**src/rtl/icache_pkg.sv**
```systemverilog
// Shared types and default geometry for the direct-mapped instruction cache.
// Latency: n/a (types only).
// Backpressure: n/a.
package icache_pkg;

    localparam int SETS_DEF  = 16;
    localparam int IIDX_W    = $clog2(SETS_DEF);
    localparam int ITAG_W    = 30 - IIDX_W;
    // Frame tag field is sized for the smallest legal geometry (2 sets) so one
    // struct serves every SETS value; narrower tags are zero-extended.
    localparam int TAG_MAX_W = 29;

    typedef enum logic {
        IDLE = 1'b0,
        FILL = 1'b1
    } icache_state_t;

    typedef struct packed {
        logic                 valid;
        logic [TAG_MAX_W-1:0] tag;
        logic [31:0]          data;
    } icache_frame_t;

endpackage

```
**src/rtl/icache_if.sv**
```systemverilog
// Fetch-side and memory-side signal bundle of the instruction cache.
// Latency: n/a (wiring only).
// Backpressure: iwait from memory stalls the fill; the fetch side sees ihit=0.
interface icache_if;
    logic        imemREN;
    logic [31:0] imemaddr;
    logic        ihit;
    logic [31:0] imemload;
    logic        iflush;
    logic        iREN;
    logic [31:0] iaddr;
    logic        iwait;
    logic [31:0] iload;

    // master: datapath plus memory controller; slave: the cache itself
    modport master (
        output imemREN, imemaddr, iflush, iwait, iload,
        input  ihit, imemload, iREN, iaddr
    );
    modport slave (
        input  imemREN, imemaddr, iflush, iwait, iload,
        output ihit, imemload, iREN, iaddr
    );
endinterface

```
**src/rtl/icache_array.sv**
```systemverilog
// Frame storage: combinational read, one synchronous write, flush-all of valid bits.
// Latency: read 0 cycles; a write is visible the cycle after its edge.
// Backpressure: none; flush takes priority over a same-cycle write.
module icache_array
    import icache_pkg::*;
#(
    parameter int SETS  = 16,
    parameter int IDX_W = $clog2(SETS),
    parameter int TAG_W = 30 - IDX_W
) (
    input  logic              clk,
    input  logic              rst_n,
    input  logic [IDX_W-1:0]  rd_idx,
    output icache_frame_t     rd_frame,
    input  logic              wr_en,
    input  logic [IDX_W-1:0]  wr_idx,
    input  logic [TAG_W-1:0]  wr_tag,
    input  logic [31:0]       wr_data,
    input  logic              flush
);

    logic [SETS-1:0]  valid;
    logic [TAG_W-1:0] tag_mem  [SETS];
    logic [31:0]      data_mem [SETS];

    always_ff @(posedge clk or negedge rst_n) begin
        if (!rst_n) begin
            valid <= '0;
        end else if (flush) begin
            valid <= '0;
        end else if (wr_en) begin
            valid[wr_idx] <= 1'b1;
        end
    end

    // Tag/data need no reset: they are only observed behind a set valid bit.
    always_ff @(posedge clk) begin
        if (wr_en && !flush) begin
            tag_mem[wr_idx]  <= wr_tag;
            data_mem[wr_idx] <= wr_data;
        end
    end

    always_comb begin
        rd_frame       = '0;
        rd_frame.valid = valid[rd_idx];
        rd_frame.tag   = TAG_MAX_W'(tag_mem[rd_idx]);
        rd_frame.data  = data_mem[rd_idx];
    end

endmodule

```
**src/rtl/icache.sv**
```systemverilog
// Direct-mapped one-word-block instruction cache; ICACHE_STATS_EN adds hit/miss counters.
// Latency: hit 0 cycles; miss = 1 (enter FILL) + iwait cycles + 1 (write) + 1 (hit).
// Backpressure: iwait holds FILL with iREN/iaddr stable; ihit stays 0 meanwhile.
module icache
    import icache_pkg::*;
#(
    parameter int SETS = 16
) (
    input  logic        CLK,
    input  logic        nRST,
    icache_if.slave     ifc
`ifdef ICACHE_STATS_EN
    ,
    output logic [31:0] hit_count,
    output logic [31:0] miss_count
`endif
);

    localparam int IDX_W = $clog2(SETS);
    localparam int TAG_W = 30 - IDX_W;

    icache_state_t  state, state_n;
    logic [29:0]    fill_addr, fill_addr_n;
    icache_frame_t  frame;
    logic [TAG_W-1:0] req_tag;
    logic [IDX_W-1:0] req_idx;
    logic           hit;
    logic           wr_en;

    assign req_tag = ifc.imemaddr[31:IDX_W+2];
    assign req_idx = ifc.imemaddr[IDX_W+1:2];

    // Lookup is only meaningful in IDLE; FILL never reports a hit.
    assign hit = (state == IDLE) && ifc.imemREN && frame.valid
              && (frame.tag == TAG_MAX_W'(req_tag));

    assign wr_en = (state == FILL) && !ifc.iwait && !ifc.iflush;

    icache_array #(
        .SETS  (SETS),
        .IDX_W (IDX_W),
        .TAG_W (TAG_W)
    ) u_array (
        .clk      (CLK),
        .rst_n    (nRST),
        .rd_idx   (req_idx),
        .rd_frame (frame),
        .wr_en    (wr_en),
        .wr_idx   (fill_addr[IDX_W-1:0]),
        .wr_tag   (fill_addr[29:IDX_W]),
        .wr_data  (ifc.iload),
        .flush    (ifc.iflush)
    );

    always_ff @(posedge CLK or negedge nRST) begin
        if (!nRST) begin
            state     <= IDLE;
            fill_addr <= '0;
        end else begin
            state     <= state_n;
            fill_addr <= fill_addr_n;
        end
    end

    always_comb begin
        state_n      = state;
        fill_addr_n  = fill_addr;
        ifc.ihit     = hit;
        ifc.imemload = '0;
        ifc.iREN     = 1'b0;
        ifc.iaddr    = '0;
        if (hit) begin
            ifc.imemload = frame.data;
        end
        case (state)
            IDLE: begin
                if (ifc.imemREN && !hit) begin
                    state_n     = FILL;
                    fill_addr_n = {req_tag, req_idx};
                end
            end
            FILL: begin
                ifc.iREN  = 1'b1;
                ifc.iaddr = {fill_addr, 2'b00};
                // A flush drops the in-flight fill; memory tolerates the abandoned read.
                if (ifc.iflush || !ifc.iwait) begin
                    state_n = IDLE;
                end
            end
            default: state_n = IDLE;
        endcase
    end

`ifdef ICACHE_STATS_EN
    always_ff @(posedge CLK or negedge nRST) begin
        if (!nRST) begin
            hit_count  <= '0;
            miss_count <= '0;
        end else begin
            if (hit) begin
                hit_count <= hit_count + 32'd1;
            end
            if ((state == IDLE) && (state_n == FILL)) begin
                miss_count <= miss_count + 32'd1;
            end
        end
    end
`endif

endmodule

```
**src/flat_wrapper.sv**
```systemverilog
// flat-port wrapper written by rule: the top's interface ports become plain ports
module icache_flat import icache_pkg::*;
#(
    parameter int SETS = 16
)
  (CLK, nRST, ifc_imemREN, ifc_imemaddr, ifc_iflush, ifc_iwait, ifc_iload, ifc_ihit, ifc_imemload, ifc_iREN, ifc_iaddr);
  icache_if ifc_i ();
  input  logic CLK;
  input  logic nRST;
  input wire logic [$bits(ifc_i.imemREN)-1:0] ifc_imemREN;
  input wire logic [$bits(ifc_i.imemaddr)-1:0] ifc_imemaddr;
  input wire logic [$bits(ifc_i.iflush)-1:0] ifc_iflush;
  input wire logic [$bits(ifc_i.iwait)-1:0] ifc_iwait;
  input wire logic [$bits(ifc_i.iload)-1:0] ifc_iload;
  output wire logic [$bits(ifc_i.ihit)-1:0] ifc_ihit;
  output wire logic [$bits(ifc_i.imemload)-1:0] ifc_imemload;
  output wire logic [$bits(ifc_i.iREN)-1:0] ifc_iREN;
  output wire logic [$bits(ifc_i.iaddr)-1:0] ifc_iaddr;
  assign ifc_i.imemREN = ifc_imemREN;
  assign ifc_i.imemaddr = ifc_imemaddr;
  assign ifc_i.iflush = ifc_iflush;
  assign ifc_i.iwait = ifc_iwait;
  assign ifc_i.iload = ifc_iload;
  assign ifc_ihit = ifc_i.ihit;
  assign ifc_imemload = ifc_i.imemload;
  assign ifc_iREN = ifc_i.iREN;
  assign ifc_iaddr = ifc_i.iaddr;
  icache #(.SETS(SETS)) u_core (.CLK(CLK), .nRST(nRST), .ifc(ifc_i));
endmodule
```
**config.mk**
```make
export PLATFORM = ihp-sg13g2
export DESIGN_NAME = icache_flat
export DESIGN_NICKNAME = d
export VERILOG_FILES = /design/src/rtl/icache_pkg.sv /design/src/rtl/icache_if.sv /design/src/rtl/icache_array.sv /design/src/rtl/icache.sv /design/src/flat_wrapper.sv
export SDC_FILE = /design/constraint.sdc
export NUM_CORES = 1
export LEC_CHECK = 0
export ABC_AREA = 1
export ABC_CLOCK_PERIOD_IN_PS = 2050
export BUFFER_PORTS_ARGS = -buffer_cell sg13g2_buf_4
export CAP_MARGIN = 20
export CORE_MARGIN = 35
export CORE_UTILIZATION = 45
export DETAILED_ROUTE_END_ITERATION = 16
export SYNTH_ARGS = -nofsm -noshare
export SYNTH_HDL_FRONTEND = slang
export SYNTH_SLANG_ARGS = --single-unit
```
**constraint.sdc**
```tcl
create_clock -name CLK -period 2.05 [get_ports CLK]
set_input_delay 0.3075 -clock CLK [delete_from_list [all_inputs] [get_ports CLK]]
set_output_delay 0.3075 -clock CLK [all_outputs]
set_load 0.05 [all_outputs]
```
==> metrics.yaml, run 1 <==
flow_run:
  maxCapViolations: 0
grt:
  grt_pass1_vias: 42500
  grt_use_total: 0.0968
  antenna_found_initial: 3
  grt_max_degree: 17
  grt_pass1_wl_um: 306000
  overflow: 0
placed_design:
  dp_hpwl_um: 157000
  dpl_cell_area_um2: 101000
  gp_congestion: 0.489
  port_buffers: 130
timing:
  slew_viol_final: 0
  layout_setup_ws_ns: -0.527
  skew_ns: 0.0112
  drv_fanout: 1
  period_share: 1.26
  finalHoldViolations: 0
  max_slew_margin: 0.836
  clock.fmax_mhz: 388
  max_slew.worst_pin.slew_ns: 0.411
  setup_viol: 33
  rsz0062_at_grt: "yes"
  period_minus_slack_ns: 2.58
synthesis:
  synth_common_cells: "nand2_1 (1287), o21ai_1 (1112), dfrbpq_1 (975)"
  syn_avg_cell_area_um2: 15.4
  synth_simple_gate_area_frac: 0.233
  synth_top_cell_by_area: "dfrbpq_1"
  yosysMostFrequentCell: "nand2_1"
  synth_cell_types: 28
  synth_cells: 5765
  synth_xor_area_frac: 0.000326
  yosys_warnings: 1
  ys_top_cells_by_area: "dfrbpq_1 (54%), o21ai_1 (11%), nand2_1 (10%), nand3_1 (6.0%), nand2b_1 (2.9%)"
  synth-compound-area-share: 0.137
  synth_comb_area_leader: "simple AND/OR/NAND/NOR gates"
  synth_flop_cell: "dfrbpq_1"
  yosysSeqAreaShare: 0.537
  synth_area_um2: 89000
  synth_seq_cells: 975
  synth.area.mux_share: 0
  synth_top_area_share: 0.537
floorplanning:
  die_h_um: 515
  nWellTaps: 0
  dieArea_um2: 265000
  rows: 116
  core_um2: 195000
  start_util: 0.457
  io_pins: 135
  die_x_um: 515
critical_path:
  cp_cell_sequence: "buf_8 > buf_4 > buf_4 > buf_1 > nand2b_1 > nand3b_1 > nand3_1 > nand3_1 > buf_1 > a21oi_1 > buf_8 > nor3_1 > nand2_1 > nor2_1 > nand2_2 > buf_8 > buf_16 > buf_16 > nor3_2 > buf_8"
  start_kind: "input port"
  crit_path_end_kind: "primary output"
  worst_path_max_delay_cell: "nand3_1"
  max_stage_delay_ns: 0.15
  crit_top_cell: "buf_8"
  path_class: "input port to primary output"
  required_ns: 1.74
  worstPathArrival_ns: 2.27
  cp_max_fo: 8
cells_and_area:
  fillCellCount: 10600
  synthToLayoutAreaGrowth_pct: 24.7
  n_antenna_cell: 0
  fin_area_um2: 111000
  fin_nets: 7619
  fin_util: 0.569
  drive_gt1_frac: 0.0982
status:
  outcome: "finished with violations"
  violations: "fanout limit, setup timing"
route:
  drt-metal2-wl_um: 107000
  drt-total-wl_um: 205000
  drt_iter0_markers: 2167
  remaining_drc_errors: 0
  via_per_inst: 5.67
  avgRoutedWirePerCell_um: 27.1
  wl_metal4_um: 6670
  antenna_left: 0
  drtPass1Iterations: 5
  vias: 42800
  dr_wl_metal3_um: 91600
power:
  ir_drop_mv: 31.9
  total_leakage_power_nw: 5910
  p_per_area_nw_per_um2: 518
  design_power_total_mw: 57.5
clock_network:
  tritoncts: "built"
  cts_buffers: 171
  htreeDepth: 5
  clk_path_buf_depth: 4
  clock_latency_ns: 0.41
  path_clk_slew_ns: 0.02
  cts_root_buf: "buf_16"
  clock-sinks: 975
worst_hold_path:
  hp-class: "input port to register"
[layout by cell type (no fill, tap or decap), types with 3 or more instances in the layout]
master	instances
a21oi_1	224
a21oi_2	7
and2_1	26
buf_1	771
buf_16	198
buf_2	133
buf_4	151
buf_8	115
dfrbpq_1	962
dfrbpq_2	13
dlygate4sd3_1	14
inv_1	404
inv_2	4
nand2_1	1276
nand2_2	78
nand2b_1	289
nand3_1	584
nand3b_1	74
nand4_1	10
nor2_1	118
nor2_2	3
nor2b_1	10
nor3_1	6
nor3_2	35
o21ai_1	1112
tiehi	928
[layout make-up]
class                   count  area [um2]  share of cell area
flip-flops and latches    975       47800               0.431
multi-input cells        3858       33200               0.299
repair buffers           1205       12900               0.116
clock buffers             177        8030              0.0724
tie cells                 930        6750              0.0608
inverters                 409        2260              0.0204
clock inverters             1        5.44           0.0000491
[state kept, by name, summed over array words and instances (netlist names)]
signal,flops
u_core.fill_addr,30
u_core.u_array.tag_mem,416
u_core.u_array.valid,16
u_core.u_array.data_mem,512
u_core.state,1
[per-layer routing]
layer,global-route usage,part of all wire,vias up
Metal5,0,0.00024,-
Metal4,0.000989,0.033,9
Metal3,0.160,0.45,931
Metal2,0.232,0.52,19600
Metal1,-,-,22200
[where the power goes]
group	total [mW]	internal, mW	switching, mW
clock network	18.7	12.6	6.15
registers	32.6	31.3	1.37
logic	6.18	2.68	3.50
total	57.5	46.5	11.0
[path summary, 6_finish.rpt]
kind / slack, ns / startpoint / endpoint / depth (start not counted)
setup / recovery: -0.53 / ifc_imemaddr[2] / ifc_imemload[4] / 20
hold / removal: 0.1 / ifc_iload[3] / u_core.u_array.data_mem[14][3]$_DFFE_PP_ / 3
setup reg to reg: 0.15 / u_core.u_array.tag_mem[8][24]$_DFFE_PP_ / u_core.fill_addr[27]$_DFFE_PN0P_ / 18
hold reg to reg: 0.28 / u_core.u_array.data_mem[4][16]$_DFFE_PP_ / u_core.u_array.data_mem[4][16]$_DFFE_PP_ / 2
max in group asynchronous: 0.95 / nRST / u_core.u_array.valid[7]$_DFFE_PN0P_ / 4
min in group asynchronous: 0.48 / nRST / u_core.fill_addr[17]$_DFFE_PN0P_ / 2
[through the flow]
| step | TNS (ns) | instances | hold WS (ns) | setup slack [ns] |
|---|---|---|---|---|
| global placement | -32.30 | 7326 | 0.274 | -0.736 |
| global route | -22.22 | 7555 | 0.000613 | -0.731 |
| finish | -16.05 | 7555 | 0.0970 | -0.527 |
| detailed placement | -37.13 | 7328 | 0.278 | -0.785 |
| floorplan | -2.92 | 6693 | 0.266 | -0.178 |
| CTS | -16.91 | 7536 | 0.000519 | -0.557 |
[repair_timing]
| action | in CTS | in global routing |
|---|---|---|
| hold endpoints to repair | 17 | 0 |
| setup buffers | 16 | 20 |
| pin swaps | 33 | 37 |
| hold buffers | 14 | 0 |
| setup endpoints to repair | 35 | 54 |
| gates resized for setup | 112 | 55 |
[critical path, delay by kind of cell]
| kind | cells | cell delay (ns) |
|---|---|---|
| AOI/OAI and AO/OA | 1 | 0.09 |
| and+or+nand+nor | 9 | 0.83 |
| buffers and inverters | 10 | 1.01 |
[cell families (layout without fill, tap and decap cells)]
logic type,Yosys count,count (layout)
AND/OR/NAND/NOR,2513,2513
AO/OA/AOI/OAI,1343,1343
flip-flops,975,975
buffers and inverters,930,1792
other,2,930
XOR/XNOR,2,2
No activity file was read; power rests on OpenSTA's default activity.
==> run 2, diff against run 1 <==
Settings changed: CTS_BUF_LIST set to sg13g2_buf_4.
==> metrics.yaml, run 2 (synthesis results as in run 1) <==
status:
  outcome: "finished with violations"
  violations: "fanout limit, setup timing"
power:
  p_per_area_nw_per_um2: 448
  ir_drop_mv: 19.5
  design_power_total_mw: 48.1
  total_leakage_power_nw: 5950
route:
  wl_metal4_um: 6640
  dr_wl_metal3_um: 92400
  remaining_drc_errors: 0
  vias: 42900
  drtPass1Iterations: 7
  via_per_inst: 5.54
  drt-total-wl_um: 204000
  antenna_left: 0
  avgRoutedWirePerCell_um: 26.3
  drt-metal2-wl_um: 105000
  drt_iter0_markers: 2128
clock_network:
  cts_root_buf: "buf_4"
  clock_latency_ns: 0.66
  clk_path_buf_depth: 4
  cts_buffers: 225
  clock-sinks: 975
  tritoncts: "built"
  path_clk_slew_ns: 0.05
  htreeDepth: 5
timing:
  period_minus_slack_ns: 2.77
  slew_viol_final: 0
  period_share: 1.35
  fin_tns_setup_ns: -22.17
  finalHoldViolations: 0
  rsz0062_at_grt: "yes"
  max_slew.worst_pin.slew_ns: 0.375
  drv_fanout: 1
  max_slew_margin: 0.850
  clock.fmax_mhz: 361
  layout_setup_ws_ns: -0.718
  skew_ns: 0.0301
  setup_viol: 33
  whs_ns: 0.136
floorplanning:
  die_h_um: 515
  core_um2: 195000
  rows: 116
  start_util: 0.457
  nWellTaps: 0
  io_pins: 135
  die_x_um: 515
  dieArea_um2: 265000
critical_path:
  max_stage_delay_ns: 0.20
  crit_path_end_kind: "primary output"
  critPathTopFamily: "simple AND/OR/NAND/NOR gates"
  cp_max_fo: 8
  cp_cell_sequence: "inv_2 > o21ai_1 > a21oi_1 > nand2_1 > nand3_1 > nand3_1 > buf_1 > nand2_1 > nor3_2 > nand2_2 > nor3_2 > nand2_2 > buf_8 > buf_16 > buf_8 > nor3_2 > buf_8"
  worst_path_max_delay_cell: "dfrbpq_2"
  crit_buf_inv: 6
  path_class: "register to primary output"
  start_kind: "register"
  required_ns: 1.74
  worstPathArrival_ns: 2.46
grt:
  grt_max_degree: 17
  antenna_found_initial: 4
  grt_use_total: 0.0964
  overflow: 0
  grt_pass1_wl_um: 306000
  grt_pass1_vias: 43100
placed_design:
  dpl_cell_area_um2: 101000
  dp_slack_ns: -0.785
  place_inst: 7328
  port_buffers: 130
  dp_hpwl_um: 157000
  gp_congestion: 0.489
cells_and_area:
  synthToLayoutAreaGrowth_pct: 20.7
  fin_area_um2: 107000
  drive_gt1_frac: 0.105
  largest_register: "u_core.u_array.data_mem"
  largest_reg_flops: 512
  stdcell_count: 7755
  fin_nets: 7715
  fin_util: 0.551
  reg_top3: "u_core.u_array.data_mem x512, u_core.u_array.tag_mem x416, u_core.fill_addr x30"
  final_common_cell: "nand2_1"
  mostFrequentLayoutCells: "nand2_1 (1276), o21ai_1 (1112), dfrbpq_1 (967), tiehi (928), buf_1 (775)"
worst_hold_path:
  hp-class: "input port to register"
flow_run:
  maxCapViolations: 0
run 2: changes by cell type in the layout (fill, tap and decap cells not counted), sizes merged:
| cell | delta |
|---|---|
| inv | +93 |
| buf | +59 |
| dlygate4sd3 | +47 |
| antennanp | +1 |
run 2: final cells by class:
| type | count | area, um2 |
|---|---|---|
| Multi-Input combinational cell | 3858 | 33200 |
| Clock inverter | 94 | 572 |
| Inverter | 409 | 2260 |
| Fill cell | 11100 | 87500 |
| Tie cell | 930 | 6750 |
| Timing Repair Buffer | 1247 | 13300 |
| Clock buffer | 241 | 3500 |
| Antenna cell | 1 | 5.44 |
| Sequential cell | 975 | 47800 |
run 2: path summary, 6_finish.rpt:
path,start,endpoint,slack [ns],depth (start not counted)
setup / recovery,u_core.u_array.tag_mem[8][0]$_DFFE_PP_,ifc_imemload[24],-0.72,17
hold / removal,ifc_imemREN,u_core.fill_addr[2]$_DFFE_PN0P_,0.14,5
setup reg to reg,u_core.u_array.tag_mem[8][0]$_DFFE_PP_,u_core.fill_addr[27]$_DFFE_PN0P_,0.12,18
hold reg to reg,u_core.u_array.data_mem[10][11]$_DFFE_PP_,u_core.u_array.data_mem[10][11]$_DFFE_PP_,0.29,2
max in group asynchronous,nRST,u_core.u_array.valid[4]$_DFFE_PN0P_,1.19,4
min in group asynchronous,nRST,u_core.fill_addr[17]$_DFFE_PN0P_,0.23,2
run 2: timing repair:
item                       in CTS  in global routing
pin swaps                      26                 38
hold endpoints to repair      190                  5
setup buffers                  32                 18
hold buffers                   60                  1
gates resized for setup        89                 38
setup endpoints to repair      33                108
run 2: tightest hold or removal path, stage by stage:
cell	delay, ns
buf_4	0.06
nor2b_1	0.09
buf_1	0.16
nand3_1	0.10
nand2_2	0.05
run 2: routing by layer:
metal / GRT usage / vias to the layer above / share of wire
Metal1: - / 22500 / -
Metal2: 0.227 / 19500 / 0.51
Metal3: 0.163 / 916 / 0.45
Metal4: 0.00173 / 10 / 0.033
Metal5: 0 / - / 0.00049
run 2: where the power goes:
group	internal [mW]	switching, mW
clock network	4.49	4.98
logic	2.71	3.48
registers	31.1	1.35
==> run 3, diff against run 2 <==
Settings changed: CORE_MARGIN 35 to 22, CORE_UTILIZATION 45 to 39, TNS_END_PERCENT set to 1.
==> metrics.yaml, run 3 (synthesis results as in run 1) <==
status:
  outcome: "finished with violations"
  violations: "fanout limit, setup timing"
power:
  p_clk_frac: 0.196
  pwr-share-comb: 0.128
  design_power_total_mw: 48.0
  intPower_mw: 38.2
  total_leakage_power_nw: 8010
  switching_power_mw: 9.77
  seqPwrFrac: 0.676
  swShare: 0.204
  p_per_area_nw_per_um2: 450
  ir_drop_mv: 38.3
placed_design:
  dp_hpwl_um: 154000
  gp_congestion: 0.492
  port_buffers: 130
floorplanning:
  io_pins: 135
  dieArea_um2: 272000
  die_x_um: 522
  die_h_um: 522
  start_util: 0.391
  rows: 126
  nWellTaps: 0
  core_um2: 227000
cells_and_area:
  fillCellCount: 13800
  drive_gt1_frac: 0.104
  largest_reg_flops: 512
  fin_nets: 7627
  n_antenna_cell: 0
  final_common_cell: "nand2_1"
  mostFrequentLayoutCells: "nand2_1 (1275), o21ai_1 (1112), dfrbpq_1 (971), tiehi (928), buf_1 (690)"
  largest_register: "u_core.u_array.data_mem"
  synthToLayoutAreaGrowth_pct: 19.9
  reg_top3: "u_core.u_array.data_mem x512, u_core.u_array.tag_mem x416, u_core.fill_addr x30"
critical_path:
  required_ns: 1.74
  start_kind: "input port"
  crit_path_end_kind: "primary output"
  cp_max_fo: 8
  worstPathArrival_ns: 2.44
  path_class: "input port to primary output"
timing:
  setup_viol: 33
  slew_viol_final: 0
  period_share: 1.34
  fin_tns_setup_ns: -21.30
  clock.fmax_mhz: 364
  max_slew.worst_pin.slew_ns: 0.359
  whs_ns: 0.185
  skew_ns: 0.0385
  layout_setup_ws_ns: -0.700
  period_minus_slack_ns: 2.75
  finalHoldViolations: 0
  rsz0062_at_grt: "yes"
  max_slew_margin: 0.857
  drv_fanout: 1
grt:
  grt_use_total: 0.0932
  antenna_found_initial: 2
  grt_pass1_vias: 42600
  overflow: 0
  grt_max_degree: 17
  grt_pass1_wl_um: 303000
route:
  remaining_drc_errors: 0
  via_per_inst: 5.56
  drt_iter0_markers: 2082
  vias: 42600
  drt-metal2-wl_um: 103000
  avgRoutedWirePerCell_um: 26.1
  dr_wl_metal3_um: 90000
  drtPass1Iterations: 7
  drt-total-wl_um: 200000
  wl_metal4_um: 7120
  antenna_left: 0
clock_network:
  clock-sinks: 975
  htreeDepth: 5
  clk_path_buf_depth: 4
  clock_latency_ns: 0.66
  cts_root_buf: "buf_4"
  tritoncts: "built"
  cts_buffers: 223
  path_clk_slew_ns: 0.05
worst_hold_path:
  hp-class: "input port to register"
flow_run:
  maxCapViolations: 0
==> run 3: cell count changes in the layout (fill, tap and decap cells not counted), sizes merged <==
| cell | before | now |
|---|---|---|
| buf | 1427 | 1335 |
| dlygate4sd3 | 61 | 63 |
| antennanp | 1 | 0 |
| inv | 503 | 502 |
==> run 3: layer usage <==
layer	vias up	global-route usage	share of wire
Metal1	22400	-	-
Metal2	19300	0.223	0.51
Metal3	932	0.153	0.45
Metal4	6	0.00339	0.036
Metal5	-	0	0.00027
==> run 3: through the flow <==
step	instances	instance area, um2	util	worst slack [ns]
CTS	7658	106000	0.468	-0.776
detailed placement	7264	101000	0.444	-0.811
global placement	7259	101000	0.444	-0.681
floorplan	6693	95700	-	-0.178
global route	7663	107000	0.469	-0.941
finish	7663	107000	0.469	-0.700
==> run 3: layout make-up <==
| cell class | count | area, um2 | area share |
|---|---|---|---|
| Sequential cell | 975 | 47800 | 0.448 |
| Multi-Input combinational cell | 3858 | 33200 | 0.311 |
| Inverter | 409 | 2250 | 0.0211 |
| Clock inverter | 93 | 561 | 0.00526 |
| Timing Repair Buffer | 1161 | 12700 | 0.119 |
| Clock buffer | 237 | 3440 | 0.0322 |
| Tie cell | 930 | 6750 | 0.0633 |
==> run 3: final timing paths <==
check                                                        startpoint                                      end  slack, ns  cells past startpoint
min in group asynchronous                                          nRST          u_core.fill_addr[9]$_DFFE_PN0P_       0.28                      2
worst max-delay path                                    ifc_imemaddr[2]                         ifc_imemload[28]      -0.70                     18
worst min-delay path                                    ifc_imemaddr[3]          u_core.fill_addr[1]$_DFFE_PN0P_       0.19                      6
worst max register to register  u_core.u_array.tag_mem[9][23]$_DFFE_PP_         u_core.fill_addr[18]$_DFFE_PN0P_       0.15                     20
max in group asynchronous                                          nRST         u_core.fill_addr[22]$_DFFE_PN0P_       1.22                      4
worst min register to register  u_core.u_array.data_mem[8][3]$_DFFE_PP_  u_core.u_array.data_mem[8][3]$_DFFE_PP_       0.29                      2
==> run 3: worst max-delay path, stage by stage <==
cell,delay [ns]
buf_4,0.11
buf_8,0.09
buf_1,0.20
buf_1,0.16
buf_8,0.10
nor2_1,0.04
nand3b_1,0.10
nand3_1,0.05
nand3_1,0.21
nand3_1,0.10
nand4_1,0.17
nor3_2,0.13
nand2_2,0.13
buf_16,0.13
buf_2,0.09
nor3_2,0.13
buf_8,0.11
buf_8,0.08
==> run 3: power by group through the flow <==
stage	clock network (mW)	registers (mW)	logic [mW]
2_1_floorplan	0	32.3	4.49
3_3_place_gp	0	32.7	5.76
5_1_grt	10.3	32.7	6.94
4_1_cts	9.41	32.4	6.09
3_5_place_dp	0	32.8	5.95
6_report	9.39	32.4	6.15
==> run 3: what timing repair did <==
action,in CTS,in global routing
pin swaps,10,41
endpoints found under the hold margin,200,0
hold buffers,63,0
gates resized for setup,53,39
setup buffers,2,5
setup endpoints to repair,51,65
